[src/rtl/crc_frame_pkg.sv]
// Shared CRC-16/CCITT-FALSE constants, FSM states and step function
// for the per-frame CRC append stage.
package crc_frame_pkg;

    localparam int CRC_W = 16;
    localparam logic [CRC_W-1:0] CRC_POLY = 16'h1021;
    localparam logic [CRC_W-1:0] CRC_INIT = 16'hFFFF;

    typedef enum logic [1:0] {
        IDLE,
        DATA,
        APPEND,
        DROP
    } crc_state_e;

    // MSB-first serial step, no reflection, no final XOR
    function automatic logic [CRC_W-1:0] crc16_step(
        input logic [CRC_W-1:0] crc,
        input logic             din,
        input logic [CRC_W-1:0] poly
    );
        logic fb;
        fb = crc[CRC_W-1] ^ din;
        return {crc[CRC_W-2:0], 1'b0} ^ (fb ? poly : '0);
    endfunction

endpackage

[src/rtl/crc16_serial.sv]
// Serial CRC register: optional reseed from INIT, then one step per
// enabled cycle.
module crc16_serial #(
    parameter logic [crc_frame_pkg::CRC_W-1:0] POLY = crc_frame_pkg::CRC_POLY,
    parameter logic [crc_frame_pkg::CRC_W-1:0] INIT = crc_frame_pkg::CRC_INIT
) (
    input  logic                            clk,
    input  logic                            rst_n,
    input  logic                            init,
    input  logic                            en,
    input  logic                            din,
    output logic [crc_frame_pkg::CRC_W-1:0] crc
);
    import crc_frame_pkg::*;

    logic [CRC_W-1:0] crc_q;
    logic [CRC_W-1:0] crc_d;

    // init folds the first bit into the seed in the same cycle
    always_comb begin
        crc_d = crc_q;
        if (en) begin
            crc_d = crc16_step(init ? INIT : crc_q, din, POLY);
        end
    end

    always_ff @(posedge clk or negedge rst_n) begin
        if (!rst_n) begin
            crc_q <= '0;
        end else begin
            crc_q <= crc_d;
        end
    end

    assign crc = crc_q;

endmodule

[src/rtl/crc_frame_append.sv]
// Forwards one-hot serial frames with one cycle of latency and appends
// the frame's CRC-16 MSB first on the same channel.
module crc_frame_append #(
    parameter int                CRC_W    = crc_frame_pkg::CRC_W,
    parameter logic [CRC_W-1:0]  CRC_POLY = crc_frame_pkg::CRC_POLY,
    parameter logic [CRC_W-1:0]  CRC_INIT = crc_frame_pkg::CRC_INIT
) (
    input  logic             clk_out16x,
    input  logic             rst_n,
    input  logic             crc_valid,
    input  logic [7:0]       data_in_ch,
    input  logic [7:0]       vld_in_ch,
    input  logic             err_clr,
    output logic [7:0]       tx_data_ch,
    output logic [7:0]       tx_vld_ch,
    output logic [CRC_W-1:0] crc_out,
    output logic [15:0]      frame_len,
    output logic             crc_done,
    output logic             crc_busy,
    output logic             ovf,
    output logic             err_onehot
);
    import crc_frame_pkg::*;

    crc_state_e       state_q, state_d;
    logic [7:0]       ch_q, ch_d;
    logic [15:0]      len_q, len_d;
    logic [CRC_W-1:0] sr_q, sr_d;
    logic [3:0]       cnt_q, cnt_d;
    logic             vprev_q, vprev_d;
    logic [7:0]       tx_data_q, tx_data_d;
    logic [7:0]       tx_vld_q, tx_vld_d;
    logic [CRC_W-1:0] crc_out_q, crc_out_d;
    logic [15:0]      frame_len_q, frame_len_d;
    logic             crc_done_q, crc_done_d;
    logic             busy_q, busy_d;
    logic             ovf_q, ovf_d;
    logic             err_q, err_d;

    logic             ovf_set, err_set;
    logic             crc_init, crc_en, crc_din;
    logic [CRC_W-1:0] crc_cur;

    crc16_serial #(
        .POLY (CRC_POLY),
        .INIT (CRC_INIT)
    ) u_crc (
        .clk   (clk_out16x),
        .rst_n (rst_n),
        .init  (crc_init),
        .en    (crc_en),
        .din   (crc_din),
        .crc   (crc_cur)
    );

    always_comb begin
        state_d     = state_q;
        ch_d        = ch_q;
        len_d       = len_q;
        sr_d        = sr_q;
        cnt_d       = cnt_q;
        vprev_d     = crc_valid;
        tx_data_d   = '0;
        tx_vld_d    = '0;
        crc_out_d   = crc_out_q;
        frame_len_d = frame_len_q;
        crc_done_d  = 1'b0;
        ovf_set     = 1'b0;
        err_set     = 1'b0;
        crc_init    = 1'b0;
        crc_en      = 1'b0;
        crc_din     = 1'b0;
        unique case (state_q)
            IDLE: begin
                if (crc_valid) begin
                    if ($onehot(vld_in_ch)) begin
                        ch_d      = vld_in_ch;
                        crc_init  = 1'b1;
                        crc_en    = 1'b1;
                        crc_din   = |(data_in_ch & vld_in_ch);
                        len_d     = 16'd1;
                        tx_vld_d  = vld_in_ch;
                        tx_data_d = vld_in_ch & {8{crc_din}};
                        state_d   = DATA;
                    end else begin
                        err_set = 1'b1;
                        state_d = DROP;
                    end
                end
            end
            DATA: begin
                tx_vld_d = ch_q;
                if (crc_valid) begin
                    crc_en    = 1'b1;
                    crc_din   = |(data_in_ch & ch_q);
                    len_d     = (&len_q) ? len_q : len_q + 16'd1;
                    tx_data_d = ch_q & {8{crc_din}};
                    err_set   = (vld_in_ch != ch_q);
                end else begin
                    sr_d        = {crc_cur[CRC_W-2:0], 1'b0};
                    tx_data_d   = ch_q & {8{crc_cur[CRC_W-1]}};
                    crc_out_d   = crc_cur;
                    frame_len_d = len_q;
                    cnt_d       = 4'd1;
                    state_d     = APPEND;
                end
            end
            APPEND: begin
                tx_vld_d  = ch_q;
                tx_data_d = ch_q & {8{sr_q[CRC_W-1]}};
                sr_d      = {sr_q[CRC_W-2:0], 1'b0};
                cnt_d     = cnt_q + 4'd1;
                ovf_set   = crc_valid & ~vprev_q;
                if (cnt_q == 4'd15) begin
                    crc_done_d = 1'b1;
                    if (crc_valid) begin
                        ovf_set = 1'b1;
                        state_d = DROP;
                    end else begin
                        state_d = IDLE;
                    end
                end
            end
            DROP: begin
                if (!crc_valid) begin
                    state_d = IDLE;
                end
            end
            default: state_d = IDLE;
        endcase
        busy_d = (state_d != IDLE);
        ovf_d  = ovf_set | (ovf_q & ~err_clr);
        err_d  = err_set | (err_q & ~err_clr);
    end

    always_ff @(posedge clk_out16x or negedge rst_n) begin
        if (!rst_n) begin
            state_q     <= IDLE;
            ch_q        <= '0;
            len_q       <= '0;
            sr_q        <= '0;
            cnt_q       <= '0;
            vprev_q     <= 1'b0;
            tx_data_q   <= '0;
            tx_vld_q    <= '0;
            crc_out_q   <= '0;
            frame_len_q <= '0;
            crc_done_q  <= 1'b0;
            busy_q      <= 1'b0;
            ovf_q       <= 1'b0;
            err_q       <= 1'b0;
        end else begin
            state_q     <= state_d;
            ch_q        <= ch_d;
            len_q       <= len_d;
            sr_q        <= sr_d;
            cnt_q       <= cnt_d;
            vprev_q     <= vprev_d;
            tx_data_q   <= tx_data_d;
            tx_vld_q    <= tx_vld_d;
            crc_out_q   <= crc_out_d;
            frame_len_q <= frame_len_d;
            crc_done_q  <= crc_done_d;
            busy_q      <= busy_d;
            ovf_q       <= ovf_d;
            err_q       <= err_d;
        end
    end

    assign tx_data_ch = tx_data_q;
    assign tx_vld_ch  = tx_vld_q;
    assign crc_out    = crc_out_q;
    assign frame_len  = frame_len_q;
    assign crc_done   = crc_done_q;
    assign crc_busy   = busy_q;
    assign ovf        = ovf_q;
    assign err_onehot = err_q;

endmodule

[config.mk]
export PLATFORM = asap7
export DESIGN_NAME = crc_frame_append
export DESIGN_NICKNAME = d
export VERILOG_FILES = /design/src/rtl/crc_frame_pkg.sv /design/src/rtl/crc16_serial.sv /design/src/rtl/crc_frame_append.sv
export SDC_FILE = /design/constraint.sdc
export NUM_CORES = 1
export LEC_CHECK = 0
export BUFFER_PORTS_ARGS = -buffer_cell BUFx2_ASAP7_75t_R
export CORE_MARGIN = 1.2
export CORE_UTILIZATION = 59
export CORNER = TC
export DETAILED_ROUTE_END_ITERATION = 6
export PLACE_DENSITY = 0.82
export SETUP_SLACK_MARGIN = 50.0
export SKIP_LAST_GASP = 1
export SLEW_MARGIN = 0
export SYNTH_ARGS = -nofsm -noshare
export SYNTH_HDL_FRONTEND = slang
export SYNTH_SLANG_ARGS = --single-unit
export TNS_END_PERCENT = 1
[constraint.sdc]
# times in ps, capacitances in fF
create_clock -name clk_out16x -period 510 [get_ports clk_out16x]
set_clock_uncertainty 15 [all_clocks]
set_input_delay 102 -clock clk_out16x [delete_from_list [all_inputs] [get_ports clk_out16x]]
set_output_delay 102 -clock clk_out16x [all_outputs]
set_load 10 [all_outputs]
==> results of run 1 <==
## cell families (layout without fill, tap and decap cells)
family | Yosys count | in the layout | synth area share
buffers and inverters | 95 | 180 | 0.06095
flip-flops | 114 | 114 | 0.5221
AND/OR/NAND/NOR | 144 | 144 | 0.1668
other | 1 | 114 | 0.0005284
XOR/XNOR | 24 | 24 | 0.04862
AO/OA/AOI/OAI | 144 | 144 | 0.2010
## metal layers
layer,routed length (µm),up-vias,track usage,share of wire
M7,0,-,0,0
M6,0,0,0,0
M5,49,0,0.02909,0.033
M4,163,55,0.03697,0.11
M3,737,335,0.1873,0.50
M2,519,3041,0.2001,0.35
M1,-,1985,-,-
## power by group through the flow
stage	registers, µW	clock network, µW	logic (µW)
floorplan	404	0	464
global placement	419	0	535
detailed placement	421	0	541
CTS	416	316	543
global route	421	325	560
finish	416	314	541
## area by class of cell
class / count / area [µm²] / share of cell area
clock buffer: 27 / 5.059 / 0.05074
sequential: 114 / 43.22 / 0.4334
tap: 86 / 2.508 / 0.02515
multi-input combinational: 312 / 34.47 / 0.3457
timing repair buffer: 80 / 6.094 / 0.06112
tie: 114 / 4.986 / 0.05001
clock inverter: 5 / 0.4082 / 0.004094
inverter: 68 / 2.974 / 0.02983
## Yosys cell counts, types with 2 or more instances
library cell	number	area, µm²
BUFx3_ASAP7_75t_R	2	0.1750
XOR2x1_ASAP7_75t_R	12	2.100
OR3x2_ASAP7_75t_R	6	0.6124
AO221x1_ASAP7_75t_R	4	0.5832
NOR2x1_ASAP7_75t_R	21	1.837
INVx1_ASAP7_75t_R	68	2.974
AO22x1_ASAP7_75t_R	8	1.050
OA21x2_ASAP7_75t_R	39	3.980
AND2x2_ASAP7_75t_R	25	2.187
NAND2x1_ASAP7_75t_R	41	3.587
OA22x2_ASAP7_75t_R	16	2.333
AOI22x1_ASAP7_75t_R	18	2.624
AO21x1_ASAP7_75t_R	33	2.887
AOI21x1_ASAP7_75t_R	3	0.3499
XNOR2x2_ASAP7_75t_R	9	1.443
OR5x2_ASAP7_75t_R	3	0.3937
BUFx2_ASAP7_75t_R	24	1.750
OR4x1_ASAP7_75t_R	4	0.4082
AND3x1_ASAP7_75t_R	4	0.3499
AND2x4_ASAP7_75t_R	9	1.312
OR3x1_ASAP7_75t_R	10	0.8748
OR2x2_ASAP7_75t_R	8	0.6998
OR5x1_ASAP7_75t_R	4	0.4666
XOR2x2_ASAP7_75t_R	3	0.4811
OAI21x1_ASAP7_75t_R	19	2.216
DFFASRHQNx1_ASAP7_75t_R	114	43.22
OR4x2_ASAP7_75t_R	7	0.8165
## stage by stage
step | instances | hold WS [ps] | total power [µW] | setup WS, ps | util
CTS | 806 | 17.31 | 1275 | 69.99 | 0.7296
global route | 806 | 14.97 | 1307 | 59.16 | 0.7296
global placement | 774 | 40.44 | 953.6 | 83.95 | 0.6896
detailed placement | 774 | 41.10 | 961.9 | 75.35 | 0.6896
finish | 806 | 19.47 | 1272 | 66.89 | 0.7296
floorplan | 635 | 39.25 | 868.3 | 90.21 | -
## path summary, 6_finish.rpt
kind | to | slack, ps | depth (start not counted)
min | vprev_q | 19 | 1
max in group asynchronous | len_q[12] | 312 | 2
max | len_q[13] | 67 | 7
min reg2reg | sr_q[14] | 41 | 1
min in group asynchronous | crc_out[9] | 28 | 1
max reg2reg | len_q[13] | 67 | 7
## registers in the layout (all words and copies together) (netlist names)
register,count
frame_len,16
u_crc.crc,16
len_q,16
err_onehot,1
sr_q,15
tx_data_ch,8
crc_out,16
tx_vld_ch,8
crc_busy,1
ovf,1
state_q,2
ch_q,8
cnt_q,4
crc_done,1
vprev_q,1
## worst register-to-register path, stage delays in order, from the launching register on
cell and delay (ps):
DFFASRHQNx1_ASAP7_75t_R 79, OR4x2_ASAP7_75t_R 58, OR5x1_ASAP7_75t_R 61, OR5x1_ASAP7_75t_R 59, OAI21x1_ASAP7_75t_R 57, OR5x2_ASAP7_75t_R 51
XOR2x1_ASAP7_75t_R 21, AND2x2_ASAP7_75t_R 22
==> metrics.log, run 1 <==
[metrics] fraction of power consumed by sequential logic: 0.327
[metrics] count of distinct cell types in the synthesized netlist: 35
[metrics] Finish-stage setup viols: 0
[metrics] starting density of the core: 0.6056
[metrics] area of the mapped netlist: 82.77 µm²
[metrics] clock latency on the worst-skew pair: 85 ps
[metrics] count of maximum capacitance violations: 0
[metrics] Synth Register Bits: 114
[metrics] Detailed Place HPWL: 1068 µm
[metrics] iteration count of the initial detailed-routing pass: 3
[metrics] number of diodes: 0
[metrics] clock-pin slew on the worst setup and hold paths: 14 ps
[metrics] remaining routing DRC violations: 0
[metrics] number of gates resized after cts: 0
[metrics] worst rel slew slack: 0.4066
[metrics] sort of element at the start of the critical path: flop
[metrics] wire length of the first global-routing pass: 2375 µm
[metrics] critical path class: flop to flop
[metrics] clock power share: 0.247
[metrics] startpoint of the worst-slack reg-to-reg timing path: len_q[0]
[metrics] number of cells produced by synthesis: 522
[metrics] post-route minimum period: 443.1 ps
[metrics] placeable core region: 136.7 µm²
[metrics] port buffer count: 71
[metrics] average instance area after synthesis: 0.1586 µm²
[metrics] total buffers and inverters traversed by the critical path: 0
[metrics] CP cell instances: OR4x2, OR5x1, OR5x1, OAI21x1, OR5x2, XOR2x1, AND2x2
[metrics] Routed wire per std cell: 1.824 µm
[metrics] clock root buffer master: BUFx4_ASAP7_75t_R
[metrics] classification of the worst-slack hold path: input port to flop
[metrics] DRT Wirelength: 1470 µm
[metrics] run status: completed
[metrics] Slowest cell on crit path: DFFASRHQNx1_ASAP7_75t_R
[metrics] synthesis warning total: 1
[metrics] final max-slew violation count: 0
[metrics] cell area after placement: 94.25 µm²
[metrics] setup repair after global routing missed its margin: false
[metrics] worst setup path start: len_q[0]
[metrics] GR Util All Layers: 0.09208
[metrics] Critical Path Most Common Cell: OR5x1_ASAP7_75t_R
[metrics] Layout Cell Area excl Fill: 99.71 µm²
[metrics] accumulated negative setup slack: 0 ps
[metrics] maximum number of pins on one net before global-route repair: 60
[metrics] Total Nets Final: 727
[metrics] io pins: 72
[metrics] switching share of total power: 0.4189
[metrics] Post CTS Setup Buffer Count: 0
[metrics] number of cell rows: 43
[metrics] share of final-layout standard cells stronger than drive strength 1: 0.3319
[metrics] combinational fraction of design power: 0.426
[metrics] # fillers: 672
[metrics] total CTS buffers: 17
[metrics] clock tree from TritonCTS: done
[metrics] die area: 202.9 µm²
[metrics] total net switching power: 532.7 µW
[metrics] largest buffer count on any clock path: 2
[metrics] die outline height: 14.24 µm
[metrics] iteration-0 DRC count of the detailed router: 99
[metrics] cell internal pwr: 738.9 µW
[metrics] portion of the post-synthesis area used by sequential elements: 0.5221
[metrics] critical-path maximum fanout: 15
[metrics] floorplan die width: 14.24 µm
[metrics] static leakage: 0.07348 µW
[metrics] Via-to-Cell Ratio: 6.720
[metrics] Largest stage delay, worst path: 79 ps
[metrics] vias in the first global route: 5078
[metrics] Power per Cell Area: 12750 nW/µm²
[metrics] DR vias: 5416
[metrics] count of hold buffers inserted by post-cts repair: 0
[metrics] dominant register cell in the synthesized netlist: DFFASRHQNx1_ASAP7_75t_R
[metrics] routability congestion estimate: 0.5415
[metrics] commonest cells after routing, fill and taps aside: DFFASRHQNx1_ASAP7_75t_R (114), TIEHIx1_ASAP7_75t_R (114), BUFx2_ASAP7_75t_R (72), INVx1_ASAP7_75t_R (68), NAND2x1_ASAP7_75t_R (41)
[metrics] WP data arrival: 490 ps
[metrics] global route total overflow: 0
[metrics] required time of the critical path: 557 ps
[metrics] number of nets still failing antenna checks after routing: 0
[metrics] total number of clock tree sinks: 114
[metrics] type of destination of the critical path: flop
[metrics] final hold violation count: 0
[metrics] maximum vdd ir drop: 4.742 mV
[metrics] count of H-tree levels built during CTS: 4
[metrics] Hold Path Origin: crc_valid
[metrics] area overhead of the layout relative to synthesis: 20.47%
[metrics] proportion of synthesized flip-flops having asynchronous set or reset: 1.000
[metrics] Worst-Margin Slew: 189.9 ps
[metrics] fmax: 2.257 GHz
[metrics] CP top delay family: simple AND/OR/NAND/NOR gates
[metrics] post-route clock period utilization: 0.8688
Note: power is estimated with default switching activity, not from simulation.
==> inputs of run 2 (changes only) <==
--- a/config.mk
+++ b/config.mk
@@ -10,7 +10,7 @@
 export CORE_UTILIZATION = 59
 export CORNER = TC
 export DETAILED_ROUTE_END_ITERATION = 6
-export PLACE_DENSITY = 0.82
+export PLACE_DENSITY_LB_ADDON = 0.05
 export SETUP_SLACK_MARGIN = 50.0
 export SKIP_LAST_GASP = 1
 export SLEW_MARGIN = 0
==> run 2 against run 1 <==
Effect of this change: non-clock buffer count is 2 lower; sequential share of layout area is 0.24 points higher; power is 1.7% lower; setup slack better by 0.11 ps; sequential cell count stayed put; via count is 0.33% lower; fmax hardly changed; largest cell class unchanged; largest power group unchanged.
==> metrics.log, run 2 (synthesis gave the netlist of run 1 again) <==
[metrics] global route total overflow: 0 (unchanged)
[metrics] static leakage: 0.07256 µW (was 0.07348 µW)
[metrics] Routed wire per std cell: 1.841 µm (was 1.824 µm)
[metrics] global routing usage on M4: 0.03419 (was 0.03697)
[metrics] total CTS buffers: 17 (unchanged)
[metrics] vias in the first global route: 5101 (was 5078)
[metrics] iteration-0 DRC count of the detailed router: 154 (was 99)
[metrics] number of cell rows: 43 (unchanged)
[metrics] Post CTS Setup Buffer Count: 0 (unchanged)
[metrics] type of destination of the critical path: flop (unchanged)
[metrics] required time of the critical path: 558 ps (was 557 ps)
[metrics] startpoint of the worst-slack reg-to-reg timing path: len_q[0] (unchanged)
[metrics] CP top delay family: simple AND/OR/NAND/NOR gates (unchanged)
[metrics] critical-path maximum fanout: 15 (unchanged)
[metrics] M3 Wirelength: 747 µm (was 737 µm)
[metrics] count of hold buffers inserted by post-cts repair: 0 (unchanged)
[metrics] final max-slew violation count: 0 (unchanged)
[metrics] remaining routing DRC violations: 0 (unchanged)
[metrics] sort of element at the start of the critical path: flop (unchanged)
[metrics] GRT Max-Usage Layer: M2 (unchanged)
[metrics] Worst-Margin Slew: 206.3 ps (was 189.9 ps)
[metrics] die area: 202.9 µm² (unchanged)
[metrics] clock tree from TritonCTS: done (unchanged)
[metrics] starting density of the core: 0.6056 (unchanged)
[metrics] M3 usage in global routing: 0.1893 (was 0.1873)
[metrics] Hold Path Origin: crc_valid (unchanged)
[metrics] io pins: 72 (unchanged)
[metrics] count of maximum capacitance violations: 0 (unchanged)
[metrics] total number of clock tree sinks: 114 (unchanged)
[metrics] classification of the worst-slack hold path: input port to flop (unchanged)
[metrics] fmax: 2.257 GHz (about the same)
[metrics] post-route minimum period: 443.0 ps (was 443.1 ps)
[metrics] clock root buffer master: BUFx4_ASAP7_75t_R (unchanged)
[metrics] clock latency on the worst-skew pair: 84 ps (was 85 ps)
[metrics] maximum number of pins on one net before global-route repair: 66 (was 60)
[metrics] post-route clock period utilization: 0.8686 (was 0.8688)
[metrics] worst rel slew slack: 0.3552 (was 0.4066)
[metrics] share of final-layout standard cells stronger than drive strength 1: 0.3301 (was 0.3319)
[metrics] number of nets still failing antenna checks after routing: 0 (unchanged)
[metrics] die outline height: 14.24 µm (unchanged)
[metrics] Critical Path Most Common Cell: OR5x1_ASAP7_75t_R (unchanged)
[metrics] commonest cells after routing, fill and taps aside: DFFASRHQNx1_ASAP7_75t_R (114), TIEHIx1_ASAP7_75t_R (114), BUFx2_ASAP7_75t_R (71), INVx1_ASAP7_75t_R (68), NAND2x1_ASAP7_75t_R (41) (was DFFASRHQNx1_ASAP7_75t_R (114), TIEHIx1_ASAP7_75t_R (114), BUFx2_ASAP7_75t_R (72), INVx1_ASAP7_75t_R (68), NAND2x1_ASAP7_75t_R (41))
[metrics] WP data arrival: 491 ps (was 490 ps)
[metrics] number of gates resized after cts: 0 (unchanged)
[metrics] setup repair after global routing missed its margin: false (unchanged)
[metrics] area overhead of the layout relative to synthesis: 19.82% (was 20.47%)
[metrics] number of diodes: 0 (unchanged)
[metrics] Largest stage delay, worst path: 79 ps (about the same)
[metrics] Via-to-Cell Ratio: 6.714 (was 6.720)
[metrics] iteration count of the initial detailed-routing pass: 3 (unchanged)
[metrics] wire length of the first global-routing pass: 2425 µm (was 2375 µm)
[metrics] Layout Cell Area excl Fill: 99.17 µm² (was 99.71 µm²)
[metrics] total buffers and inverters traversed by the critical path: 0 (unchanged)
[metrics] Slowest cell on crit path: DFFASRHQNx1_ASAP7_75t_R (unchanged)
[metrics] count of H-tree levels built during CTS: 4 (unchanged)
[metrics] Total Nets Final: 725 (was 727)
[metrics] clock-pin slew on the worst setup and hold paths: 15 ps (was 14 ps)
[metrics] Detailed Place HPWL: 1081 µm (was 1068 µm)
[metrics] DR vias: 5398 (was 5416)
[metrics] routability congestion estimate: 0.5334 (was 0.5415)
[metrics] port buffer count: 71 (unchanged)
[metrics] CP cell instances: OR4x2, OR5x1, OR5x1, OAI21x1, OR5x2, XOR2x1, AND2x2 (unchanged)
[metrics] critical path class: flop to flop (unchanged)
[metrics] run status: completed (unchanged)
[metrics] accumulated negative setup slack: 0 ps (unchanged)
[metrics] WL M4: 137 µm (was 163 µm)
[metrics] largest buffer count on any clock path: 2 (unchanged)
[metrics] maximum vdd ir drop: 4.774 mV (was 4.742 mV)
[metrics] GR Util All Layers: 0.09442 (was 0.09208)
[metrics] Power per Cell Area: 12600 nW/µm² (was 12750 nW/µm²)
[metrics] post-route M2 wirelength: 548 µm (was 519 µm)
[metrics] Finish-stage setup viols: 0 (unchanged)
[metrics] worst setup path start: len_q[0] (unchanged)
[metrics] placeable core region: 136.7 µm² (unchanged)
[metrics] final hold violation count: 0 (unchanged)
[metrics] DRT Wirelength: 1480 µm (was 1470 µm)
[metrics] cell area after placement: 94.07 µm² (was 94.25 µm²)
[metrics] M2 Track Usage GR: 0.2131 (was 0.2001)
[metrics] floorplan die width: 14.24 µm (unchanged)
-- run 2: cell types whose count changed in the layout (fill, tap and decap cells not counted) --
cell / previous run / this run
INVx5_ASAP7_75t_R: 0 / 1
INVx4_ASAP7_75t_R: 3 / 5
BUFx2_ASAP7_75t_R: 72 / 71
INVx3_ASAP7_75t_R: 2 / 3
BUFx10_ASAP7_75t_R: 22 / 20
BUFx3_ASAP7_75t_R: 9 / 7
BUFx8_ASAP7_75t_R: 3 / 1
INVx6_ASAP7_75t_R: 0 / 1
-- run 2: power breakdown --
part           switching [µW]  internal (µW)  total, µW  leakage (µW)
logic                     352            186        538        0.0466
registers                70.5            346        417        0.0187
clock network             117            179        296       0.00728
total                     539            711       1250        0.0726
-- run 2: cell type report --
class                   instances  area (µm²)
clock buffers                  22       4.228
clock inverters                10      0.8748
fillers                       702       37.50
inverters                      68       2.974
multi-input cells             312       34.47
flip-flops and latches        114       43.22
well taps                      86       2.508
tie cells                     114       4.986
repair buffers                 78       5.919
-- run 2: worst register-to-register path, delay by kind of cell, from the launching register on --
kind	cells	stage delay [ps]
and+or+nand+nor	5	253
AOI/OAI and AO/OA	1	53
DFF	1	79
xor gates and xnor gates	1	22
-- run 2: stage by stage --
| stage | hold slack [ps] | cells | power, µW | worst slack (ps) | utilization |
|---|---|---|---|---|---|
| final | 17.26 | 804 | 1250 | 67.00 | 0.7256 |
| after global routing | 12.42 | 804 | 1288 | 56.79 | 0.7256 |
| after CTS | 15.98 | 804 | 1254 | 69.14 | 0.7256 |
| after detailed placement | 41.15 | 772 | 960.5 | 77.27 | 0.6883 |
| after global placement | 40.36 | 772 | 952.0 | 80.81 | 0.6883 |
| after floorplan | 39.25 | 635 | 868.3 | 90.21 | - |
-- run 2: layer usage --
| metal | up-vias | share of wire |
|---|---|---|
| M7 | - | 0 |
| M6 | 0 | 0 |
| M5 | 0 | 0.031 |
| M4 | 52 | 0.093 |
| M3 | 310 | 0.50 |
| M2 | 3058 | 0.37 |
| M1 | 1978 | - |
-- run 2: worst paths after layout --
kind / to / slack, ps / depth (start not counted)
worst min-delay path: vprev_q / 17 / 1
worst max register to register: len_q[10] / 67 / 7
worst max-delay path: len_q[10] / 67 / 7
worst min register to register: sr_q[14] / 40 / 1
max in group asynchronous: crc_out[12] / 319 / 2
min in group asynchronous: crc_out[6] / 33 / 1
==> inputs of run 3 (changes only) <==
--- a/config.mk
+++ b/config.mk
@@ -7,7 +7,7 @@
 export LEC_CHECK = 0
 export BUFFER_PORTS_ARGS = -buffer_cell BUFx2_ASAP7_75t_R
 export CORE_MARGIN = 1.2
-export CORE_UTILIZATION = 59
+export CORE_UTILIZATION = 30
 export CORNER = TC
 export DETAILED_ROUTE_END_ITERATION = 6
 export PLACE_DENSITY_LB_ADDON = 0.05
==> run 3 against run 2 <==
Effect of this change: non-clock buffer count is 1 higher; setup slack got worse by 1.3 ps; sequential cell count unchanged; routed wire length up 13%; hold slack got worse by 4.9 ps; via count fell by 1.5%; critical path type unchanged; largest power group unchanged; highest routed layer unchanged.
==> metrics.log, run 3 (synthesis gave the netlist of run 1 again) <==
[metrics] required time of the critical path: 558 ps (about the same)
[metrics] sort of element at the start of the critical path: flop (unchanged)
[metrics] critical-path maximum fanout: 15 (unchanged)
[metrics] Detailed Place HPWL: 1198 µm (was 1081 µm)
[metrics] cell internal pwr: 709.6 µW (was 710.6 µW)
[metrics] number of diodes: 0 (unchanged)
[metrics] commonest cells after routing, fill and taps aside: DFFASRHQNx1_ASAP7_75t_R (114), TIEHIx1_ASAP7_75t_R (114), BUFx2_ASAP7_75t_R (72), INVx1_ASAP7_75t_R (68), NAND2x1_ASAP7_75t_R (41) (was DFFASRHQNx1_ASAP7_75t_R (114), TIEHIx1_ASAP7_75t_R (114), BUFx2_ASAP7_75t_R (71), INVx1_ASAP7_75t_R (68), NAND2x1_ASAP7_75t_R (41))
[metrics] switching share of total power: 0.4299 (was 0.4314)
[metrics] number of nets still failing antenna checks after routing: 0 (unchanged)
[metrics] Total Nets Final: 726 (was 725)
[metrics] post-route non-filler standard cell count: 838 (was 804)
[metrics] clock-pin slew on the worst setup and hold paths: 14 ps (was 15 ps)
[metrics] fmax: 2.251 GHz (was 2.257 GHz)
[metrics] critical path class: flop to flop (unchanged)
[metrics] Layout Cell Area excl Fill: 100.0 µm² (was 99.17 µm²)
[metrics] total CTS buffers: 17 (unchanged)
[metrics] Post-Route Hold Slack: 12.31 ps (was 17.26 ps)
[metrics] WL M4: 113 µm (was 137 µm)
[metrics] DRT Wirelength: 1675 µm (was 1480 µm)
[metrics] Worst-Margin Slew: 154.0 ps (was 206.3 ps)
[metrics] io pins: 72 (unchanged)
[metrics] wire length of the first global-routing pass: 2680 µm (was 2425 µm)
[metrics] Via-to-Cell Ratio: 6.345 (was 6.714)
[metrics] number of gates resized after cts: 0 (unchanged)
[metrics] combinational fraction of design power: 0.434 (was 0.430)
[metrics] Power per Cell Area: 12440 nW/µm² (was 12600 nW/µm²)
[metrics] vias in the first global route: 5087 (was 5101)
[metrics] clock tree from TritonCTS: done (unchanged)
[metrics] Overall Power: 1245 µW (was 1250 µW)
[metrics] clock power share: 0.232 (was 0.237)
[metrics] number of cell rows: 60 (was 43)
[metrics] total number of clock tree sinks: 114 (unchanged)
[metrics] Post CTS Setup Buffer Count: 0 (unchanged)
[metrics] final hold violation count: 0 (unchanged)
[metrics] count of H-tree levels built during CTS: 4 (unchanged)
[metrics] clock root buffer master: BUFx4_ASAP7_75t_R (unchanged)
[metrics] DR top layer: M5 (unchanged)
[metrics] placeable core region: 267.7 µm² (was 136.7 µm²)
[metrics] largest buffer count on any clock path: 2 (unchanged)
[metrics] accumulated negative setup slack: 0 ps (unchanged)
[metrics] Routed wire per std cell: 1.999 µm (was 1.841 µm)
[metrics] post-route minimum period: 444.3 ps (was 443.0 ps)
[metrics] worst rel slew slack: 0.5188 (was 0.3552)
[metrics] M3 Wirelength: 783 µm (was 747 µm)
[metrics] DR vias: 5317 (was 5398)
[metrics] post-route clock period utilization: 0.8711 (was 0.8686)
[metrics] iteration count of the initial detailed-routing pass: 4 (was 3)
[metrics] WP data arrival: 492 ps (was 491 ps)
[metrics] maximum vdd ir drop: 5.097 mV (was 4.774 mV)
[metrics] die area: 361.4 µm² (was 202.9 µm²)
[metrics] setup repair after global routing missed its margin: false (unchanged)
[metrics] fraction of power consumed by sequential logic: 0.334 (was 0.333)
[metrics] iteration-0 DRC count of the detailed router: 127 (was 154)
[metrics] cell area after placement: 95.15 µm² (was 94.07 µm²)
[metrics] die outline height: 19.01 µm (was 14.24 µm)
[metrics] final max-slew violation count: 0 (unchanged)
[metrics] maximum number of pins on one net before global-route repair: 53 (was 66)
[metrics] Finish-stage setup viols: 0 (unchanged)
[metrics] routability congestion estimate: 0.5334 (unchanged)
[metrics] # fillers: 1345 (was 702)
[metrics] classification of the worst-slack hold path: input port to async pin (was input port to flop)
[metrics] floorplan die width: 19.01 µm (was 14.24 µm)
[metrics] port buffer count: 71 (unchanged)
[metrics] count of maximum capacitance violations: 0 (unchanged)
[metrics] area overhead of the layout relative to synthesis: 20.86% (was 19.82%)
[metrics] count of hold buffers inserted by post-cts repair: 0 (unchanged)
[metrics] type of destination of the critical path: flop (unchanged)
[metrics] starting density of the core: 0.3092 (was 0.6056)
[metrics] global route total overflow: 0 (unchanged)
[metrics] remaining routing DRC violations: 0 (unchanged)
[metrics] share of final-layout standard cells stronger than drive strength 1: 0.3301 (unchanged)
[metrics] GR Util All Layers: 0.05783 (was 0.09442)
[metrics] run status: completed (unchanged)
[metrics] total net switching power: 535.2 µW (was 539.1 µW)
[metrics] clock latency on the worst-skew pair: 85 ps (was 84 ps)
[metrics] static leakage: 0.07233 µW (was 0.07256 µW)
[metrics] post-route M2 wirelength: 747 µm (was 548 µm)
[metrics] # placed instances: 807 (was 772)
==> run 3: layer usage <==
metal  global-route usage  vias up
M6                      0        0
M2                 0.1403     3080
M1                      -     1976
M5                0.01370        0
M3                 0.1088      224
M4                0.02195       37
M7                      0        -
==> run 3: critical path, stage by stage (launching register included) <==
cell	delay, ps
DFFASRHQNx1_ASAP7_75t_R	79
OR4x2_ASAP7_75t_R	57
OR5x1_ASAP7_75t_R	60
OR5x1_ASAP7_75t_R	60
OAI21x1_ASAP7_75t_R	56
OR5x2_ASAP7_75t_R	50
XOR2x1_ASAP7_75t_R	21
AND2x2_ASAP7_75t_R	22
==> run 3: metrics by stage <==
stage                     setup WS [ps]    util
after floorplan                   90.21       -
after global placement            77.26  0.3554
after detailed placement          73.90  0.3554
after CTS                         68.57  0.3737
after global routing              56.11  0.3737
final                             65.74  0.3737
==> run 3: worst paths after layout <==
path                                 from           to  slack, ps  cells past startpoint
worst max-delay path             len_q[0]    len_q[10]         66                      7
worst max register to register   len_q[0]    len_q[10]         66                      7
worst min-delay path                rst_n  crc_out[14]         12                      1
min in group clk_out16x         crc_valid      vprev_q         17                      1
max in group asynchronous           rst_n      ch_q[6]        346                      2
worst min register to register    sr_q[4]      sr_q[4]         41                      1
==> run 3: power by group through the flow <==
stage	Clock (µW)	Combinational (µW)	Sequential (µW)
final	289	540	416
after global routing	304	566	422
after CTS	294	547	417
after detailed placement	0	546	422
after global placement	0	543	421
after floorplan	0	464	404
==> run 3: final cells by class <==
type / count / area, µm² / area share
sequential: 114 / 43.22 / 0.4320
multi-input combinational: 312 / 34.47 / 0.3446
timing repair buffer: 79 / 6.007 / 0.06005
tie: 114 / 4.986 / 0.04985
clock buffer: 23 / 4.272 / 0.04271
tap: 120 / 3.499 / 0.03498
inverter: 68 / 2.974 / 0.02973
clock inverter: 8 / 0.6124 / 0.006122
